<file path="config.mk">
export PLATFORM = asap7
export DESIGN_NAME = countdown_sequencer_flat
export DESIGN_NICKNAME = d
export VERILOG_FILES = /design/src/rtl/countdown_sequencer_pkg.sv /design/src/rtl/countdown_sequencer_if.sv /design/src/rtl/countdown_sequencer_tick_prescaler.sv /design/src/rtl/countdown_sequencer.sv /design/src/flat_wrapper.sv
export SDC_FILE = /design/constraint.sdc
export NUM_CORES = 1
export LEC_CHECK = 0
export BUFFER_PORTS_ARGS = -buffer_cell BUFx2_ASAP7_75t_R
export CAP_MARGIN = 15
export CORE_UTILIZATION = 50
export CORNER = BC
export DETAILED_ROUTE_END_ITERATION = 10
export PLACE_DENSITY_LB_ADDON = 0.12
export SYNTH_ARGS = -nofsm -noshare
export SYNTH_HDL_FRONTEND = slang
export SYNTH_SLANG_ARGS = --single-unit
</file>
<file path="constraint.sdc">
# times in ps, capacitances in fF
create_clock -name clk -period 350 [get_ports clk]
set_input_delay 87.5 -clock clk [delete_from_list [all_inputs] [get_ports clk]]
set_output_delay 87.5 -clock clk [all_outputs]
set_load 1 [all_outputs]
</file>
<file path="src/rtl/countdown_sequencer_pkg.sv">
// Shared definitions for the mm:ss countdown sequencer and its BCD counter chain.
package countdown_sequencer_pkg;

  typedef enum logic [1:0] {
    IDLE  = 2'd0,
    RUN   = 2'd1,
    PAUSE = 2'd2,
    DONE  = 2'd3
  } seq_state_t;

  localparam int unsigned BCD_WIDTH = 4;
  localparam int unsigned DIGITS_W  = 4 * BCD_WIDTH;

  localparam logic [BCD_WIDTH-1:0] BCD_ZERO = '0;

  localparam logic ENABLED  = 1'b1;
  localparam logic DISABLED = 1'b0;

endpackage

</file>
<file path="src/rtl/countdown_sequencer_if.sv">
// User pulses, chain value and chain control between the sequencer and the counters.
interface countdown_sequencer_if;
  import countdown_sequencer_pkg::*;

  logic                start_stop;
  logic                clear;
  logic [DIGITS_W-1:0] digits;
  logic                cnt_rst_n;
  logic                cnt_en;
  logic                cnt_decrease;
  logic [1:0]          state;
  logic                alarm;
  logic                blink;

  modport master (
    output start_stop, clear, digits,
    input  cnt_rst_n, cnt_en, cnt_decrease, state, alarm, blink
  );

  modport slave (
    input  start_stop, clear, digits,
    output cnt_rst_n, cnt_en, cnt_decrease, state, alarm, blink
  );

endinterface

</file>
<file path="src/rtl/countdown_sequencer_tick_prescaler.sv">
// Cycle prescaler: counts 0..TICK_DIV-1 while run is high, flags the last count as tick.
module tick_prescaler #(
  parameter int unsigned TICK_DIV = 100_000_000
) (
  input  logic                        clk,
  input  logic                        rst,
  input  logic                        run,
  input  logic                        clr,
  output logic                        tick,
  output logic [$clog2(TICK_DIV)-1:0] phase
);

  localparam int unsigned PW = $clog2(TICK_DIV);
  localparam logic [PW-1:0] LAST = PW'(TICK_DIV - 1);

  logic [PW-1:0] count;

  assign tick  = run && (count == LAST);
  assign phase = count;

  always_ff @(posedge clk) begin
    if (rst || clr) begin
      count <= '0;
    end else if (run) begin
      count <= (count == LAST) ? '0 : count + 1'b1;
    end
  end

endmodule

</file>
<file path="src/rtl/countdown_sequencer.sv">
// Start/pause/resume/reload controller pacing a cascaded BCD mm:ss downcounter chain.
module countdown_sequencer
  import countdown_sequencer_pkg::*;
#(
  parameter int unsigned TICK_DIV = 100_000_000
) (
  input logic                  clk,
  input logic                  rst,
  countdown_sequencer_if.slave bus
);

  localparam int unsigned PW = $clog2(TICK_DIV);
  localparam logic [PW-1:0] LAST = PW'(TICK_DIV - 1);

  seq_state_t    state_q;
  logic          cnt_rst_n_q;
  logic          cnt_en_q;
  logic          cnt_decrease_q;
  logic          alarm_q;
  logic          blink_q;

  logic          zero;
  logic          reload;
  logic          run;
  logic          clr;
  logic          tick;
  logic [PW-1:0] phase;

  assign zero   = (bus.digits == {4{BCD_ZERO}});
  assign reload = bus.clear || ((state_q == DONE) && bus.start_stop);
  // Prescaler free-runs in DONE so the same counter paces the blink.
  assign run    = (state_q == RUN) || (state_q == DONE);
  assign clr    = reload || (state_q == IDLE);

  tick_prescaler #(
    .TICK_DIV (TICK_DIV)
  ) u_prescaler (
    .clk   (clk),
    .rst   (rst),
    .run   (run),
    .clr   (clr),
    .tick  (tick),
    .phase (phase)
  );

  // cnt_en never drops after reset: en=0 zeroes the counters, so holding is done
  // purely by withholding cnt_decrease.
  always_ff @(posedge clk) begin
    if (rst) begin
      state_q        <= IDLE;
      cnt_rst_n_q    <= 1'b0;
      cnt_en_q       <= DISABLED;
      cnt_decrease_q <= 1'b0;
      alarm_q        <= 1'b0;
      blink_q        <= 1'b0;
    end else begin
      cnt_en_q       <= ENABLED;
      cnt_rst_n_q    <= ~reload;
      cnt_decrease_q <= 1'b0;
      if (reload) begin
        state_q <= IDLE;
        alarm_q <= 1'b0;
        blink_q <= 1'b0;
      end else begin
        unique case (state_q)
          IDLE:  if (bus.start_stop && !zero) state_q <= RUN;
          RUN: begin
            if (zero) begin
              state_q <= DONE;
              alarm_q <= 1'b1;
            end else begin
              cnt_decrease_q <= (phase == LAST);
              if (bus.start_stop) state_q <= PAUSE;
            end
          end
          PAUSE: if (bus.start_stop) state_q <= RUN;
          DONE:  if (tick) blink_q <= ~blink_q;
        endcase
      end
    end
  end

  assign bus.state        = state_q;
  assign bus.cnt_rst_n    = cnt_rst_n_q;
  assign bus.cnt_en       = cnt_en_q;
  assign bus.cnt_decrease = cnt_decrease_q;
  assign bus.alarm        = alarm_q;
  assign bus.blink        = blink_q;

endmodule

</file>
<file path="src/flat_wrapper.sv">
// flat-port wrapper written by rule: the top's interface ports become plain ports
module countdown_sequencer_flat import countdown_sequencer_pkg::*;
#(
  parameter int unsigned TICK_DIV = 100_000_000
)
  (clk, rst, bus_start_stop, bus_clear, bus_digits, bus_cnt_rst_n, bus_cnt_en, bus_cnt_decrease, bus_state, bus_alarm, bus_blink);
  countdown_sequencer_if bus_i ();
  input logic clk;
  input logic rst;
  input wire logic [$bits(bus_i.start_stop)-1:0] bus_start_stop;
  input wire logic [$bits(bus_i.clear)-1:0] bus_clear;
  input wire logic [$bits(bus_i.digits)-1:0] bus_digits;
  output wire logic [$bits(bus_i.cnt_rst_n)-1:0] bus_cnt_rst_n;
  output wire logic [$bits(bus_i.cnt_en)-1:0] bus_cnt_en;
  output wire logic [$bits(bus_i.cnt_decrease)-1:0] bus_cnt_decrease;
  output wire logic [$bits(bus_i.state)-1:0] bus_state;
  output wire logic [$bits(bus_i.alarm)-1:0] bus_alarm;
  output wire logic [$bits(bus_i.blink)-1:0] bus_blink;
  assign bus_i.start_stop = bus_start_stop;
  assign bus_i.clear = bus_clear;
  assign bus_i.digits = bus_digits;
  assign bus_cnt_rst_n = bus_i.cnt_rst_n;
  assign bus_cnt_en = bus_i.cnt_en;
  assign bus_cnt_decrease = bus_i.cnt_decrease;
  assign bus_state = bus_i.state;
  assign bus_alarm = bus_i.alarm;
  assign bus_blink = bus_i.blink;
  countdown_sequencer #(.TICK_DIV(TICK_DIV)) u_core (.clk(clk), .rst(rst), .bus(bus_i));
endmodule
</file>
<file path="asap7_excerpts/config.mk">
# Excerpt of asap7/config.mk
# The design's config.mk overrides what is set with ?=.
export DONT_USE_CELLS          = *x1p*_ASAP7* *xp*_ASAP7*
export DONT_USE_CELLS          += SDF* ICG*
export PLACE_DENSITY ?= 0.60
export MIN_ROUTING_LAYER       ?= M2
export MIN_CLK_ROUTING_LAYER   ?= M4
export MAX_ROUTING_LAYER       ?= M7
</file>
<file path="asap7_excerpts/tech.lef">
# Excerpt of asap7/lef/asap7_tech_1x_201209.lef
LAYER M1
  TYPE ROUTING ;
  DIRECTION VERTICAL ;
  PITCH 0.036 ;
  WIDTH 0.018 ;
END M1
LAYER M2
  TYPE ROUTING ;
  DIRECTION HORIZONTAL ;
  WIDTH 0.018 ;
  PITCH 0.045 0.036 ;
END M2
LAYER M3
  TYPE ROUTING ;
  DIRECTION VERTICAL ;
  PITCH 0.036 ;
  WIDTH 0.018 ;
END M3
LAYER M4
  TYPE ROUTING ;
  DIRECTION HORIZONTAL ;
  PITCH 0.048 ;
  WIDTH 0.024 ;
END M4
LAYER M5
  TYPE ROUTING ;
  DIRECTION VERTICAL ;
  PITCH 0.048 ;
  WIDTH 0.024 ;
END M5
LAYER M6
  TYPE ROUTING ;
  DIRECTION HORIZONTAL ;
  PITCH 0.064 ;
  WIDTH 0.032 ;
END M6
LAYER M7
  TYPE ROUTING ;
  DIRECTION VERTICAL ;
  PITCH 0.064 ;
  WIDTH 0.032 ;
  TYPE ROUTING ;
  DIRECTION VERTICAL ;
END M7
# Excerpt of asap7/lef/asap7sc7p5t_28_R_1x_220121a.lef
SITE asap7sc7p5t
  CLASS CORE ;
  SIZE 0.054 BY 0.270 ;
END asap7sc7p5t
</file>
<file path="asap7_excerpts/setRC.tcl">
# Excerpt of asap7/setRC.tcl
# Resistance in kohm and capacitance in fF, per um of wire. Final timing uses extracted values instead.
set_layer_rc -layer M2 -resistance 4.62311E-02 -capacitance 1.84542E-01
set_layer_rc -layer M3 -resistance 3.63251E-02 -capacitance 1.53955E-01
set_layer_rc -layer M4 -resistance 2.03083E-02 -capacitance 1.89434E-01
set_layer_rc -layer M5 -resistance 1.93005E-02 -capacitance 1.71593E-01
set_layer_rc -layer M6 -resistance 1.18619E-02 -capacitance 1.76146E-01
set_layer_rc -layer M7 -resistance 1.25311E-02 -capacitance 1.47030E-01
set_wire_rc -signal -resistance 3.23151E-02 -capacitance 1.73323E-01
set_wire_rc -clock -resistance 5.13971E-02 -capacitance 1.44549E-01
</file>
<file path="asap7_excerpts/cells.lib">
/* Parts of the Liberty data used for synthesis and timing (excerpt, values as in the source). It
   holds, for a selection of cell families, the type with the most total area after synthesis of the
   first run. It also covers part of the worst setup path after layout of the first run. Some of
   that path's arcs have their delay table, with only the index points near the path's slews and
   loads. Of an arc's conditions, only those that set its delay on the path are kept. Further tables
   are examples, with their first few index points only. Units and nominal conditions, the same in
   each file, are given once. Other cells, attributes and tables are omitted. */
/* asap7/lib/NLDM/asap7sc7p5t_INVBUF_RVT_FF_nldm_220122.lib.gz */
library (asap7sc7p5t_INVBUF_RVT_FF_nldm_211120) {
  delay_model : table_lookup;
  capacitive_load_unit (1,ff);
  leakage_power_unit : "1pW";
  time_unit : "1ps";
  voltage_unit : "1V";
  input_threshold_pct_fall : 50;
  input_threshold_pct_rise : 50;
  nom_temperature : 0;
  nom_voltage : 0.77;
  output_threshold_pct_fall : 50;
  output_threshold_pct_rise : 50;
  slew_lower_threshold_pct_fall : 10;
  slew_lower_threshold_pct_rise : 10;
  slew_upper_threshold_pct_fall : 90;
  slew_upper_threshold_pct_rise : 90;
  operating_conditions (PVT_0P77V_0C) {
    process : 1;
    temperature : 0;
    voltage : 0.77;
  }
  cell (INVx1_ASAP7_75t_R) {
    area : 0.04374;
    leakage_power () {
      value : 32.6162;
    }
    pin (Y) {
      direction : output;
      function : "!A";
    }
    pin (A) {
      direction : input;
      capacitance : 0.683716;
    }
  }
}
/* asap7/lib/NLDM/asap7sc7p5t_OA_RVT_FF_nldm_211120.lib.gz */
library (asap7sc7p5t_OA_RVT_FF_nldm_211120) {
  lu_table_template (delay_template_7x7_x1) {
    variable_1 : input_net_transition;
    variable_2 : total_output_net_capacitance;
  }
  cell (OA211x2_ASAP7_75t_R) {
    area : 0.11664;
    pin (Y) {
      direction : output;
      function : "(A1 * B * C) + (A2 * B * C)";
      timing () {
        related_pin : "C";
        timing_sense : positive_unate;
        timing_type : combinational;
        when : "(A1 * !A2 * B)";
        cell_rise (delay_template_7x7_x1) {
          index_1 ("10, 20");
          index_2 ("1.44, 2.88");
          values ( \
            "20.9652, 23.8461", \
            "22.3236, 25.1895" \
          );
        }
      }
    }
    pin (A1) {
      direction : input;
      capacitance : 0.541166;
    }
    pin (A2) {
      direction : input;
      capacitance : 0.570419;
    }
    pin (B) {
      direction : input;
      capacitance : 0.437017;
    }
    pin (C) {
      direction : input;
      capacitance : 0.447261;
    }
  }
}
/* asap7/lib/NLDM/asap7sc7p5t_SIMPLE_RVT_FF_nldm_211120.lib.gz */
library (asap7sc7p5t_SIMPLE_RVT_FF_nldm_250407) {
  lu_table_template (delay_template_7x7) {
    variable_1 : input_net_transition;
    variable_2 : total_output_net_capacitance;
  }
  power_lut_template (power_template_7x7) {
    variable_1 : input_transition_time;
    variable_2 : total_output_net_capacitance;
  }
  cell (AND3x1_ASAP7_75t_R) {
    area : 0.08748;
    cell_leakage_power : 64.4823;
    leakage_power () {
      value : 64.4823;
    }
    pin (Y) {
      direction : output;
      function : "(A * B * C)";
    }
    pin (A) {
      direction : input;
      capacitance : 0.653322;
    }
    pin (B) {
      direction : input;
      capacitance : 0.612447;
    }
    pin (C) {
      direction : input;
      capacitance : 0.645417;
    }
  }
  cell (NAND2x1_ASAP7_75t_R) {
    area : 0.08748;
    cell_leakage_power : 73.0228;
    leakage_power () {
      value : 73.0228;
    }
    pin (Y) {
      direction : output;
      function : "(!A) + (!B)";
      timing () {
        related_pin : "B";
        timing_sense : negative_unate;
        timing_type : combinational;
        cell_rise (delay_template_7x7) {
          index_1 ("10, 20");
          index_2 ("0.72, 1.44");
          values ( \
            "7.80387, 9.91639", \
            "10.0462, 12.84" \
          );
        }
      }
      internal_power () {
        related_pin : "B";
        rise_power (power_template_7x7) {
          index_1 ("5, 10");
          index_2 ("0.72, 1.44, 2.88");
          values ( \
            "0.258992, 0.283162, 0.305277", \
            "0.236216, 0.257186, 0.281577" \
          );
        }
      }
    }
    pin (A) {
      direction : input;
      capacitance : 1.07898;
    }
    pin (B) {
      direction : input;
      capacitance : 1.08055;
    }
  }
  cell (OR3x1_ASAP7_75t_R) {
    area : 0.08748;
    cell_leakage_power : 72.8067;
    leakage_power () {
      value : 72.8067;
    }
    pin (Y) {
      direction : output;
      function : "(A) + (B) + (C)";
    }
    pin (A) {
      direction : input;
      capacitance : 0.653695;
    }
    pin (B) {
      direction : input;
      capacitance : 0.613187;
    }
    pin (C) {
      direction : input;
      capacitance : 0.646268;
    }
  }
  cell (OR4x1_ASAP7_75t_R) {
    area : 0.10206;
    pin (Y) {
      direction : output;
      function : "(A) + (B) + (C) + (D)";
      timing () {
        related_pin : "C";
        timing_sense : positive_unate;
        timing_type : combinational;
        cell_fall (delay_template_7x7) {
          index_1 ("20, 40");
          index_2 ("1.44, 2.88, 5.76");
          values ( \
            "30.5369, 35.2469, 43.1719", \
            "33.6204, 38.3894, 46.3987" \
          );
        }
      }
    }
    pin (A) {
      direction : input;
      capacitance : 0.65693;
    }
    pin (B) {
      direction : input;
      capacitance : 0.613645;
    }
    pin (C) {
      direction : input;
      capacitance : 0.612334;
    }
    pin (D) {
      direction : input;
      capacitance : 0.630443;
    }
  }
}
/* asap7/lib/NLDM/asap7sc7p5t_SEQ_RVT_FF_nldm_220123.lib */
library (asap7sc7p5t_SEQ_RVT_FF_nldm_220123) {
  lu_table_template (delay_template_7x7) {
    variable_1 : input_net_transition;
    variable_2 : total_output_net_capacitance;
  }
  power_lut_template (passive_power_template_7x1) {
    variable_1 : input_transition_time;
  }
  cell (DFFHQNx1_ASAP7_75t_R) {
    area : 0.2916;
    leakage_power () {
      value : 150.698;
    }
    pin (QN) {
      direction : output;
      function : "IQN";
      timing () {
        related_pin : "CLK";
        timing_sense : non_unate;
        timing_type : rising_edge;
        cell_fall (delay_template_7x7) {
          index_1 ("20, 40");
          index_2 ("2.88, 5.76, 11.52");
          values ( \
            "45.8049, 54.6668, 69.46", \
            "49.7248, 58.5865, 73.3693" \
          );
        }
      }
    }
    pin (CLK) {
      direction : input;
      capacitance : 0.52201;
      internal_power () {
        when : "(!D * !QN)";
        fall_power (passive_power_template_7x1) {
          index_1 ("5, 10");
          values ( \
            "0.729938, 0.724046" \
          );
        }
      }
    }
    pin (D) {
      direction : input;
      capacitance : 0.62135;
    }
    ff (IQN,IQNN) {
      clocked_on : "CLK";
      next_state : "!D";
    }
  }
}
</file>
# ---- The excerpt's cells in the synthesized netlist of the first run
# cell_type n area_um2
set synth_cells_by_type {}
lappend synth_cells_by_type {DFFHQNx1 34 9.914}
lappend synth_cells_by_type {NAND2x1 23 2.012}
lappend synth_cells_by_type {AND3x1 20 1.750}
lappend synth_cells_by_type {OR3x1 16 1.400}
lappend synth_cells_by_type {OR4x1 12 1.225}
lappend synth_cells_by_type {INVx1 15 0.656}
lappend synth_cells_by_type {OA211x2 2 0.233}
lappend synth_cells_by_type {{types not in the excerpt (19)} 58 6.196}
lappend synth_cells_by_type {total 180 23.386}

# ---- Worst setup path after layout of the first run, arc by arc
# Loads are pin plus wire capacitance. Wire resistance can move a delay away from a plain table lookup.
dict set report layout_path_start {
  kind {reg-to-reg}
  launch_clock_arrival_ps 37.2
}
# cell_type pins edge_in_out input_wire_delay_ps input_slew_ps load_fF cell_delay_ps out_arrival_ps
set layout_arcs {}
lappend layout_arcs {DFFHQNx1 CLK->QN rise->fall 0.0 21.6 9.62 64.3 101.5}
lappend layout_arcs {OR5x1 A->Y fall->fall 1.3 59.9 7.76 58.0 160.8}
lappend layout_arcs {OR4x2 B->Y fall->fall 2.3 50.6 5.59 47.1 210.2}
lappend layout_arcs {OR4x1 C->Y fall->fall 0.6 24.3 2.46 34.4 245.3}
lappend layout_arcs {NAND2x1 B->Y fall->rise 0.2 19.7 0.51 9.2 254.6}
lappend layout_arcs {OA211x2 C->Y rise->rise 0.0 13.9 0.77 20.1 274.8}
dict set report layout_path_end {
  t_arrival_ps 274.9
  t_required_ps 380.1
  path_slack_ps 105.2
}

==> results by group, run 1 <==
Clock tree
  – Setup Buffers After CTS: 0
  – # hold bufs at CTS: 0
  – CTS tree: built
  – CTS sink count: 34
  – Clk buf depth: 2
  – CTS Root Cell: BUFx2
  – Post-CTS Resized: 0
  – Worst skew pair latency: 37 ps
  – Clock slew at reported path FFs: 22 ps
  – H-tree depth: 2
  – Num CTS Buffers: 5

Pwr
  – PwrDens: 8620 mW/mm²
  – Internal: 178 µW
  – Psw: 50.6 µW
  – Seq pwr share: 64.2%
  – Pleak: 0.0150 µW
  – Power Total: 229 µW
  – Combinational Power Share: 4.5%
  – Sw Share: 22.1%
  – Clk network pwr share: 31.3%
  – Max IR drop VDD: 1.63 mV

Hold path
  – Hold wc startpoint: u_core.bus.alarm
  – Worst min path class: reg2reg

STA
  – RSZ-0062 raised after global routing: no
  – Worst-margin pin slew: 66.0 ps
  – Final hold vios: 0
  – Slack of the critical path: 105 ps
  – Fmax: 4.09 GHz
  – Worst Skew: 3.00 ps
  – Max-slew violation count: 0
  – Slew HR: 79.4%
  – Final setup fails: 0
  – Fin Hold WS: 37.8 ps
  – Fin Setup TNS: 0 ps
  – Tcrit/Tclk final: 69.9%
  – Minimum clock period: 245 ps

Logic synthesis
  – Syn Area/Cell: 0.130 µm²
  – Netlist cell types: 26
  – Synth cell count leaders: DFFHQNx1 (34), NAND2x1 (23), AND3x1 (20), OR3x1 (16), INVx1 (15)
  – Main synth FF type: DFFHQNx1
  – Cell with the most instances after synthesis: DFFHQNx1
  – Seq cells post-synth: 34
  – Share of the synthesized area in the top cell type: 42.4%
  – Post-Syn Nets: 200
  – Sequential-to-total area share from yosys stat: 42.4%
  – Synthesized area: 23.4 µm²
  – Largest cells by area after synthesis: DFFHQNx1 (42%), NAND2x1 (8.6%), AND3x1 (7.5%)
  – Async SR Flop Fraction: 0%
  – Yosys warns: 1
  – Post-synthesis cell count: 180
  – Cell taking the most area after synthesis: DFFHQNx1

Worst setup path
  – Worst setup startpoint: u_core.bus.state[0]
  – Worst Path Required: 380 ps
  – Startpoint types: flip-flop
  – Crit-path cells: OR5x1, OR4x2, OR4x1, NAND2x1, OA211x2
  – Buffers and inverters on the worst path: 0
  – FF-to-FF Start: u_core.bus.state[0]
  – CP max FO: 10
  – Slowest stage delay, CP: 64 ps
  – Critical path type: reg2reg
  – Critical path's slowest cell: DFFHQNx1
  – CP arrival: 275 ps
  – CP Capture Type: flip-flop
  – Cell family with most CP delay: simple AND/OR/NAND/NOR gates

Layout
  – Fillcell total: 250
  – Ant diodes: 0
  – Syn-to-layout area delta: 13.5%
  – Final #Nets: 226
  – Share of cells above drive strength 1: 27.8%
  – Final instance area: 26.5 µm²

Flow run
  – Max_cap viols: 0

Floorplanning
  – Die Span Y: 8.84 µm
  – Full die area: 78.1 µm²
  – Rows: 25
  – Core ar.: 45.9 µm²
  – I/O pins: 27
  – Die Wd: 8.84 µm
  – Initial Utilization: 50.9%

Global route
  – Tot GR Track Use: 6.98%
  – GR Util M2: 13.8%
  – First-pass GRT wire length: 684 µm
  – Largest net degree at the start of global routing: 17
  – Most Used Layer, Global Route: M2
  – Vias in the first global route: 1,635
  – Grt ovf: 0
  – M4 usage: 4.05%
  – Global Route M3 Usage: 13.6%

Run status
  – Status: complete, no violations

Route
  – DR WL/cell: 1.58 µm
  – Residual DRC: 0
  – Routed Antenna Nets: 0
  – Routed vias/inst: 6.45
  – Iteration-0 DRC Markers: 21
  – Via count: 1,646
  – Final wirelength: 402 µm
  – First drt pass iteration count: 2

Place
  – Cell Area, Placed: 26.1 µm²
  – IO Port Bufs: 26
  – Detail Placement HPWL: 306 µm
  – Dpl ws: 84.0 ps
  – GPL Wtd Cong: 0.532
-- worst register-to-register path, stage by stage, from the launching register on --
cell      delay, ps
DFFHQNx1         64
OR5x1            59
OR4x2            49
OR4x1            35
NAND2x1           9
OA211x2          20
-- cell usage in the layout, fill, tap and decap left out, drive strengths merged --
cell type	netlist	final
AND2	6	6
XNOR2	1	1
NAND3	1	1
INV	15	15
AO21	4	4
NOR3	1	1
NAND2	23	23
NOR2	3	3
AOI21	4	4
OAI21	4	4
OR4	13	13
BUF	7	32
AND3	21	21
OR3	17	17
OR2	10	10
AND5	1	1
DFFHQN	34	34
OA211	2	2
XOR2	3	3
OA21	1	1
OR5	9	9
-- metal layers --
metal / share of wire [%] / wire [µm]
M3: 48 / 193
M2: 38 / 152
M6: 0 / 0
M5: 3.0 / 12
M7: 0 / 0
M4: 11 / 43
-- power by group through the flow --
stage	sequential, µW	clock, µW	combinational (µW)
final	147	71.6	10.3
after global routing	147	76.3	10.8
after CTS	147	72.5	10.4
after detailed placement	153	0	10.4
after global placement	153	0	10.2
after floorplan	152	0	5.65
-- flip-flops by register name, indices dropped and copies added, names as in the netlist --
name / count
u_core.bus.alarm: 1
u_core.bus.blink: 1
u_core.bus.cnt_decrease: 1
u_core.bus.cnt_en: 1
u_core.bus.cnt_rst_n: 1
u_core.bus.state: 2
u_core.u_prescaler.phase: 27
-- final timing paths --
kind                                   to  slack [ps]  cells after the start
min                      u_core.bus.alarm          38                      1
max          u_core.u_prescaler.phase[20]         105                      5
max reg2reg  u_core.u_prescaler.phase[20]         105                      5
min reg2reg              u_core.bus.alarm          38                      1
-- cell families after synthesis --
family          count (synthesis)  share of synthesized area (%)
simple gates                  105                           42.1
flops                          34                           42.4
buf+inv                        22                           5.74
compound gates                 15                           6.92
xor+xnor                        4                           2.81
-- metrics by stage --
| step | std cells | utilization, % |
|---|---|---|
| 2_1_floorplan | 180 | - |
| 6_report | 255 | 57.8 |
| 3_3_place_gp | 249 | 56.7 |
| 4_1_cts | 255 | 57.8 |
| 3_5_place_dp | 249 | 56.7 |
| 5_1_grt | 255 | 57.8 |
-- area by class of cell --
class                   instances  area (µm²)  area share, %
multi-input cells             124        12.1           45.7
flip-flops and latches         34        9.91           37.4
repair buffers                 26        1.90           7.14
well taps                      50        1.46           5.49
inverters                      15       0.656           2.47
clock buffers                   6       0.481           1.81
Power figures use the tool's default switching activity.
==> run 2: changes to the inputs <==
==> constraint.sdc (replaced) <==
# times in ps, capacitances in fF
create_clock -name clk -period 230 [get_ports clk]
set_input_delay 57.5 -clock clk [delete_from_list [all_inputs] [get_ports clk]]
set_output_delay 57.5 -clock clk [all_outputs]
set_load 1 [all_outputs]
==> run 2 against run 1 <==
Cell area grew 4.5%; combinational power up 64%; core utilization is 2.6 points higher; die area stayed put; non-clock buffer count up 10; critical path depth unchanged; largest power group unchanged; highest routed layer unchanged.
==> results by group, run 2 (synthesized netlist as in run 1, its figures left out) <==
Clock tree
  – H-tree depth: 2 (unchanged)
  – Num CTS Buffers: 5 (unchanged)
  – Clock slew at reported path FFs: 24 ps (+3 ps)
  – Setup Buffers After CTS: 0 (unchanged)
  – CTS Root Cell: BUFx2
  – CTS tree: built
  – # hold bufs at CTS: 0 (unchanged)
  – CTS sink count: 34 (unchanged)
  – Worst skew pair latency: 38 ps (about the same)
  – Post-CTS Resized: 0 (unchanged)
  – Clk buf depth: 2 (unchanged)

Worst setup path
  – Worst r2r dst: u_core.u_prescaler.phase[20]
  – CP arrival: 244 ps (-31 ps)
  – Worst Path Required: 260 ps (-120 ps)
  – Critical path's slowest cell: DFFHQNx1
  – Critical path type: reg2reg
  – Reg2reg path depth: 5 (unchanged)
  – FF-to-FF Start: u_core.bus.state[0]
  – Startpoint types: flip-flop
  – Slowest stage delay, CP: 51 ps (-13 ps)
  – Crit-path cells: OR5x1, OR4x2, OR4x1, NAND2x1, OA211x2
  – CP max FO: 7 (-3)
  – R2r setup slk: 17 ps (-89 ps)
  – CP Capture Type: flip-flop

Route
  – DR WL/cell: 1.59 µm (+0.73%)
  – Routed Antenna Nets: 0 (unchanged)
  – Via count: 1,734 (+5.3%)
  – Final wirelength: 424 µm (+5.5%)
  – Residual DRC: 0 (unchanged)
  – Iteration-0 DRC Markers: 32 (+52%)
  – Routed vias/inst: 6.49 (+0.61%)
  – First drt pass iteration count: 2 (unchanged)

Floorplanning
  – Initial Utilization: 50.9% (unchanged)
  – Full die area: 78.1 µm² (unchanged)
  – Core ar.: 45.9 µm² (unchanged)
  – Die Span Y: 8.84 µm (unchanged)
  – I/O pins: 27 (unchanged)
  – Die Wd: 8.84 µm (unchanged)
  – Rows: 25 (unchanged)

Pwr
  – Pleak: 0.0167 µW (+12%)
  – Max IR drop VDD: 2.81 mV (+73%)
  – PwrDens: 14,000 mW/mm² (+63%)
  – Internal: 306 µW (+72%)
  – Psw: 83.2 µW (+65%)
  – Clk network pwr share: 38.4% (+7.1 points)
  – Sw Share: 21.4% (-0.73 points)
  – Seq pwr share: 57.2% (-7.0 points)
  – Power Total: 389 µW (+70%)
  – Combinational Power Share: 4.3% (-0.2 points)

Layout
  – Most frequent cells in the layout: DFFHQNx1 (34), BUFx2 (32), NAND2x1 (23)
  – Final instance area: 27.7 µm² (+4.5%)
  – Commonest non-fill, non-tap cell in the layout: DFFHQNx1
  – Share of cells above drive strength 1: 31.8% (+4.0 points)
  – Syn-to-layout area delta: 18.5%
  – Final #Nets: 236 (+4.4%)
  – Max FFs per register: 27 (unchanged)
  – Layout Cells excl Fill: 267 (+4.7%)
  – Ant diodes: 0 (unchanged)

Place
  – Cell Area, Placed: 26.9 µm² (+3.4%)
  – Detail Placement HPWL: 338 µm (+10%)
  – GPL Wtd Cong: 0.551 (+3.6%)
  – IO Port Bufs: 26 (unchanged)
  – Placed cells: 259 (+4.0%)

STA
  – Minimum clock period: 213 ps (-31.3 ps)
  – Final setup fails: 0 (unchanged)
  – Slew HR: 85.4% (+6.0 points)
  – Fmax: 4.69 GHz (+15%)
  – Max-slew violation count: 0 (unchanged)
  – RSZ-0062 raised after global routing: no
  – Worst Skew: 3.94 ps (+0.945 ps)
  – Final hold vios: 0 (unchanged)
  – Worst-margin pin slew: 46.8 ps (-19.2 ps)
  – Tcrit/Tclk final: 92.8% (+23 points)
  – Fin Setup TNS: 0 ps (unchanged)

Global route
  – First-pass GRT wire length: 708 µm (+3.5%)
  – Vias in the first global route: 1,684 (+3.0%)
  – Largest net degree at the start of global routing: 16 (-1)
  – Grt ovf: 0 (unchanged)
  – Tot GR Track Use: 7.17% (+0.19 points)

Hold path
  – Worst min path class: in2reg
  – Hold wc startpoint: rst
  – Hold-critical path depth: 2 (+1)
  – Hold EP: u_core.bus.cnt_en

Run status
  – Status: complete, no violations

Flow run
  – Max_cap viols: 0 (unchanged)
-- run 2: power groups by stage --
stage          combinational (µW)  sequential, µW  clock, µW
2_1_floorplan                8.59             231          0
3_3_place_gp                 16.8             232          0
3_5_place_dp                 17.0             232          0
4_1_cts                      17.0             223        151
5_1_grt                      17.6             223        157
6_report                     16.9             223        150
-- run 2: critical path, delay by kind of cell (launching register included) --
kind	cells	cell delay, ps
and+or+nand+nor	4	132
DFF	1	51
AOI/OAI and AO/OA	1	20
-- run 2: how the worst max path moves through the flow --
stage	from	end	slack, ps	cells past startpoint
finish	u_core.bus.state[0]	u_core.u_prescaler.phase[20]	17	5
global route	u_core.bus.state[0]	u_core.u_prescaler.phase[20]	12	5
CTS	u_core.bus.state[0]	u_core.u_prescaler.phase[20]	18	5
detailed placement	u_core.bus.state[0]	u_core.u_prescaler.phase[20]	14	5
global placement	u_core.bus.state[0]	u_core.u_prescaler.phase[20]	18	5
floorplan	u_core.bus.state[0]	u_core.u_prescaler.phase[20]	19	7
-- run 2: stage by stage --
| step | worst slack, ps | utilization, % | hold WS [ps] |
|---|---|---|---|
| 6_report | 16.6 | 60.3 | 22.2 |
| 5_1_grt | 11.6 | 60.3 | 20.6 |
| 4_1_cts | 17.8 | 60.3 | 21.3 |
| 3_5_place_dp | 13.9 | 58.6 | 37.2 |
| 3_3_place_gp | 17.9 | 58.6 | 36.2 |
| 2_1_floorplan | 18.6 | - | 35.3 |
-- run 2: cell type report --
type                            instances  area, µm²
Clock buffer                            8      0.787
Tap cell                               50       1.46
Sequential cell                        34       9.91
Inverter                               15      0.656
Fill cell                             243       18.2
Multi-Input combinational cell        124       12.1
Timing Repair Buffer                   36       2.77
-- run 2: layer usage --
layer  wire length [µm]  GRT usage, %  vias up
M1                    -             -      700
M5                   14          3.18        0
M2                  156          14.3      936
M7                    0             0        -
M3                  210          14.3       82
M6                    0             0        0
M4                   42          3.19       16
==> run 3: changes to the inputs <==
--- a/config.mk
+++ b/config.mk
@@ -10,6 +10,7 @@
 export CORE_UTILIZATION = 50
 export CORNER = BC
 export DETAILED_ROUTE_END_ITERATION = 10
+export MAX_ROUTING_LAYER = M5
 export PLACE_DENSITY_LB_ADDON = 0.12
 export SYNTH_ARGS = -nofsm -noshare
 export SYNTH_HDL_FRONTEND = slang
==> run 3 against run 2 <==
Hold slack improved by 0.31 ps; sequential share of layout area did not move; first-iteration DRC count fell by 16%; global-route usage rose by 2.3 points; critical path depth did not move; flip-flop and latch count did not move; count of clock-buffer cells in the layout did not move; cell count did not move; setup slack improved by 1.6 ps; clock skew fell by 0.29 ps; largest power group unchanged.
==> results by group, run 3 (synthesized netlist as in run 1, its figures left out) <==
Pwr
  – Pleak: 0.0167 µW (unchanged)
  – PwrDens: 14,100 mW/mm² (+0.12%)
  – Power Total: 390 µW (+0.12%)
  – Max IR drop VDD: 3.84 mV (+37%)

Clock tree
  – Worst skew pair latency: 38 ps (about the same)
  – CTS Root Cell: BUFx2
  – Clock slew at reported path FFs: 23 ps (-2 ps)
  – CTS tree: built
  – CTS sink count: 34 (unchanged)
  – Post-CTS Resized: 0 (unchanged)
  – Clk buf depth: 2 (unchanged)
  – Setup Buffers After CTS: 0 (unchanged)
  – # hold bufs at CTS: 0 (unchanged)
  – H-tree depth: 2 (unchanged)
  – Num CTS Buffers: 5 (unchanged)

Route
  – WL M2: 174 µm (+12%)
  – Via count: 1,697 (-2.1%)
  – WL M3: 209 µm (-0.48%)
  – Routed wl M4: 27 µm (-36%)
  – Routed vias/inst: 6.36 (-2.1%)
  – Residual DRC: 0 (unchanged)
  – First drt pass iteration count: 4 (+2)
  – Routed Antenna Nets: 0 (unchanged)
  – Iteration-0 DRC Markers: 27 (-16%)
  – Final wirelength: 422 µm (-0.47%)
  – DR WL/cell: 1.58 µm (-0.47%)

Worst setup path
  – Critical path type: reg2reg
  – CP Capture Type: flip-flop
  – CP max FO: 7 (unchanged)
  – Startpoint types: flip-flop
  – CP arrival: 242 ps (-2 ps)
  – Reg2reg path depth: 5 (unchanged)
  – Worst Path Required: 260 ps (about the same)

STA
  – Worst-margin pin slew: 44.4 ps (-2.40 ps)
  – Tcrit/Tclk final: 92.1% (-0.69 points)
  – Fmax: 4.72 GHz (+0.75%)
  – Final setup fails: 0 (unchanged)
  – RSZ-0062 raised after global routing: no
  – Worst Skew: 3.66 ps (-0.288 ps)
  – Slack of the critical path: 18.1 ps (+1.59 ps)
  – Slew HR: 86.1% (+0.75 points)
  – Max-slew violation count: 0 (unchanged)
  – Final hold vios: 0 (unchanged)
  – Fin Setup TNS: 0 ps (unchanged)
  – Minimum clock period: 212 ps (-1.59 ps)

Floorplanning
  – Core ar.: 45.9 µm² (unchanged)
  – Initial Utilization: 50.9% (unchanged)
  – Full die area: 78.1 µm² (unchanged)
  – Die Wd: 8.84 µm (unchanged)
  – Die Span Y: 8.84 µm (unchanged)
  – I/O pins: 27 (unchanged)
  – Rows: 25 (unchanged)

Global route
  – First-pass GRT wire length: 716 µm (+1.1%)
  – Grt ovf: 0 (unchanged)
  – Largest net degree at the start of global routing: 16 (unchanged)
  – Tot GR Track Use: 9.46% (+2.3 points)
  – Vias in the first global route: 1,689 (+0.30%)

Hold path
  – Hold-critical path depth: 2 (unchanged)
  – Worst min path class: in2reg

Layout
  – Fin util: 60.3% (unchanged)
  – Final #Nets: 236 (unchanged)
  – Share of cells above drive strength 1: 31.8% (unchanged)
  – Layout Cells excl Fill: 267 (unchanged)
  – Max FFs per register: 27 (unchanged)
  – Ant diodes: 0 (unchanged)
  – Commonest non-fill, non-tap cell in the layout: DFFHQNx1
  – Syn-to-layout area delta: 18.5% (unchanged)
  – Most frequent cells in the layout: DFFHQNx1 (34), BUFx2 (32), NAND2x1 (23)

Place
  – Placed cells: 259 (unchanged)
  – IO Port Bufs: 26 (unchanged)
  – GPL Wtd Cong: 0.605 (+9.7%)
  – Detail Placement HPWL: 342 µm (+1.2%)
  – Dpl ws: 13.8 ps (-0.0487 ps)

Flow run
  – Max_cap viols: 0 (unchanged)

Run status
  – Status: complete, no violations
-- run 3: report_power, final --
part           total, µW  internal [µW]  switching [µW]
Sequential           223            222           0.868
Combinational       16.9           9.76            7.14
Clock                150           74.4            75.6
-- run 3: metrics by stage --
step,hold slack [ps],cell area [µm²]
floorplan,35.3,23.4
global placement,36.2,26.9
detailed placement,37.2,26.9
CTS,21.6,27.7
global route,20.3,27.7
finish,22.5,27.7
-- run 3: path summary, 6_finish.rpt --
| check | startpoint | end | slack, ps |
|---|---|---|---|
| worst max-delay path | u_core.bus.state[0] | u_core.u_prescaler.phase[20] | 18 |
| worst min-delay path | rst | u_core.bus.cnt_en | 22 |
| worst max register to register | u_core.bus.state[0] | u_core.u_prescaler.phase[20] | 18 |
| worst min register to register | u_core.bus.alarm | u_core.bus.alarm | 38 |
-- run 3: cell type report --
class	instances	area, µm²
fill	233	18.2
clock buffer	8	0.787
tap	50	1.46
sequential	34	9.91
timing repair buffer	36	2.77
inverter	15	0.656
multi-input combinational	124	12.1
-- run 3: critical path, cell delays in order (launching register included) --
cell and delay [ps]:
DFFHQNx1 51, OR5x1 45, OR4x2 44, OR4x1 34
NAND2x1 9, OA211x2 20
-- run 3: routing by layer --
| layer | vias to the layer above | part of all wire (%) | GRT usage [%] |
|---|---|---|---|
| M7 | - | 0 | - |
| M6 | 0 | 0 | - |
| M5 | 0 | 2.6 | 2.51 |
| M4 | 11 | 6.4 | 2.77 |
| M3 | 72 | 50 | 14.3 |
| M2 | 914 | 41 | 15.7 |
| M1 | 700 | - | - |
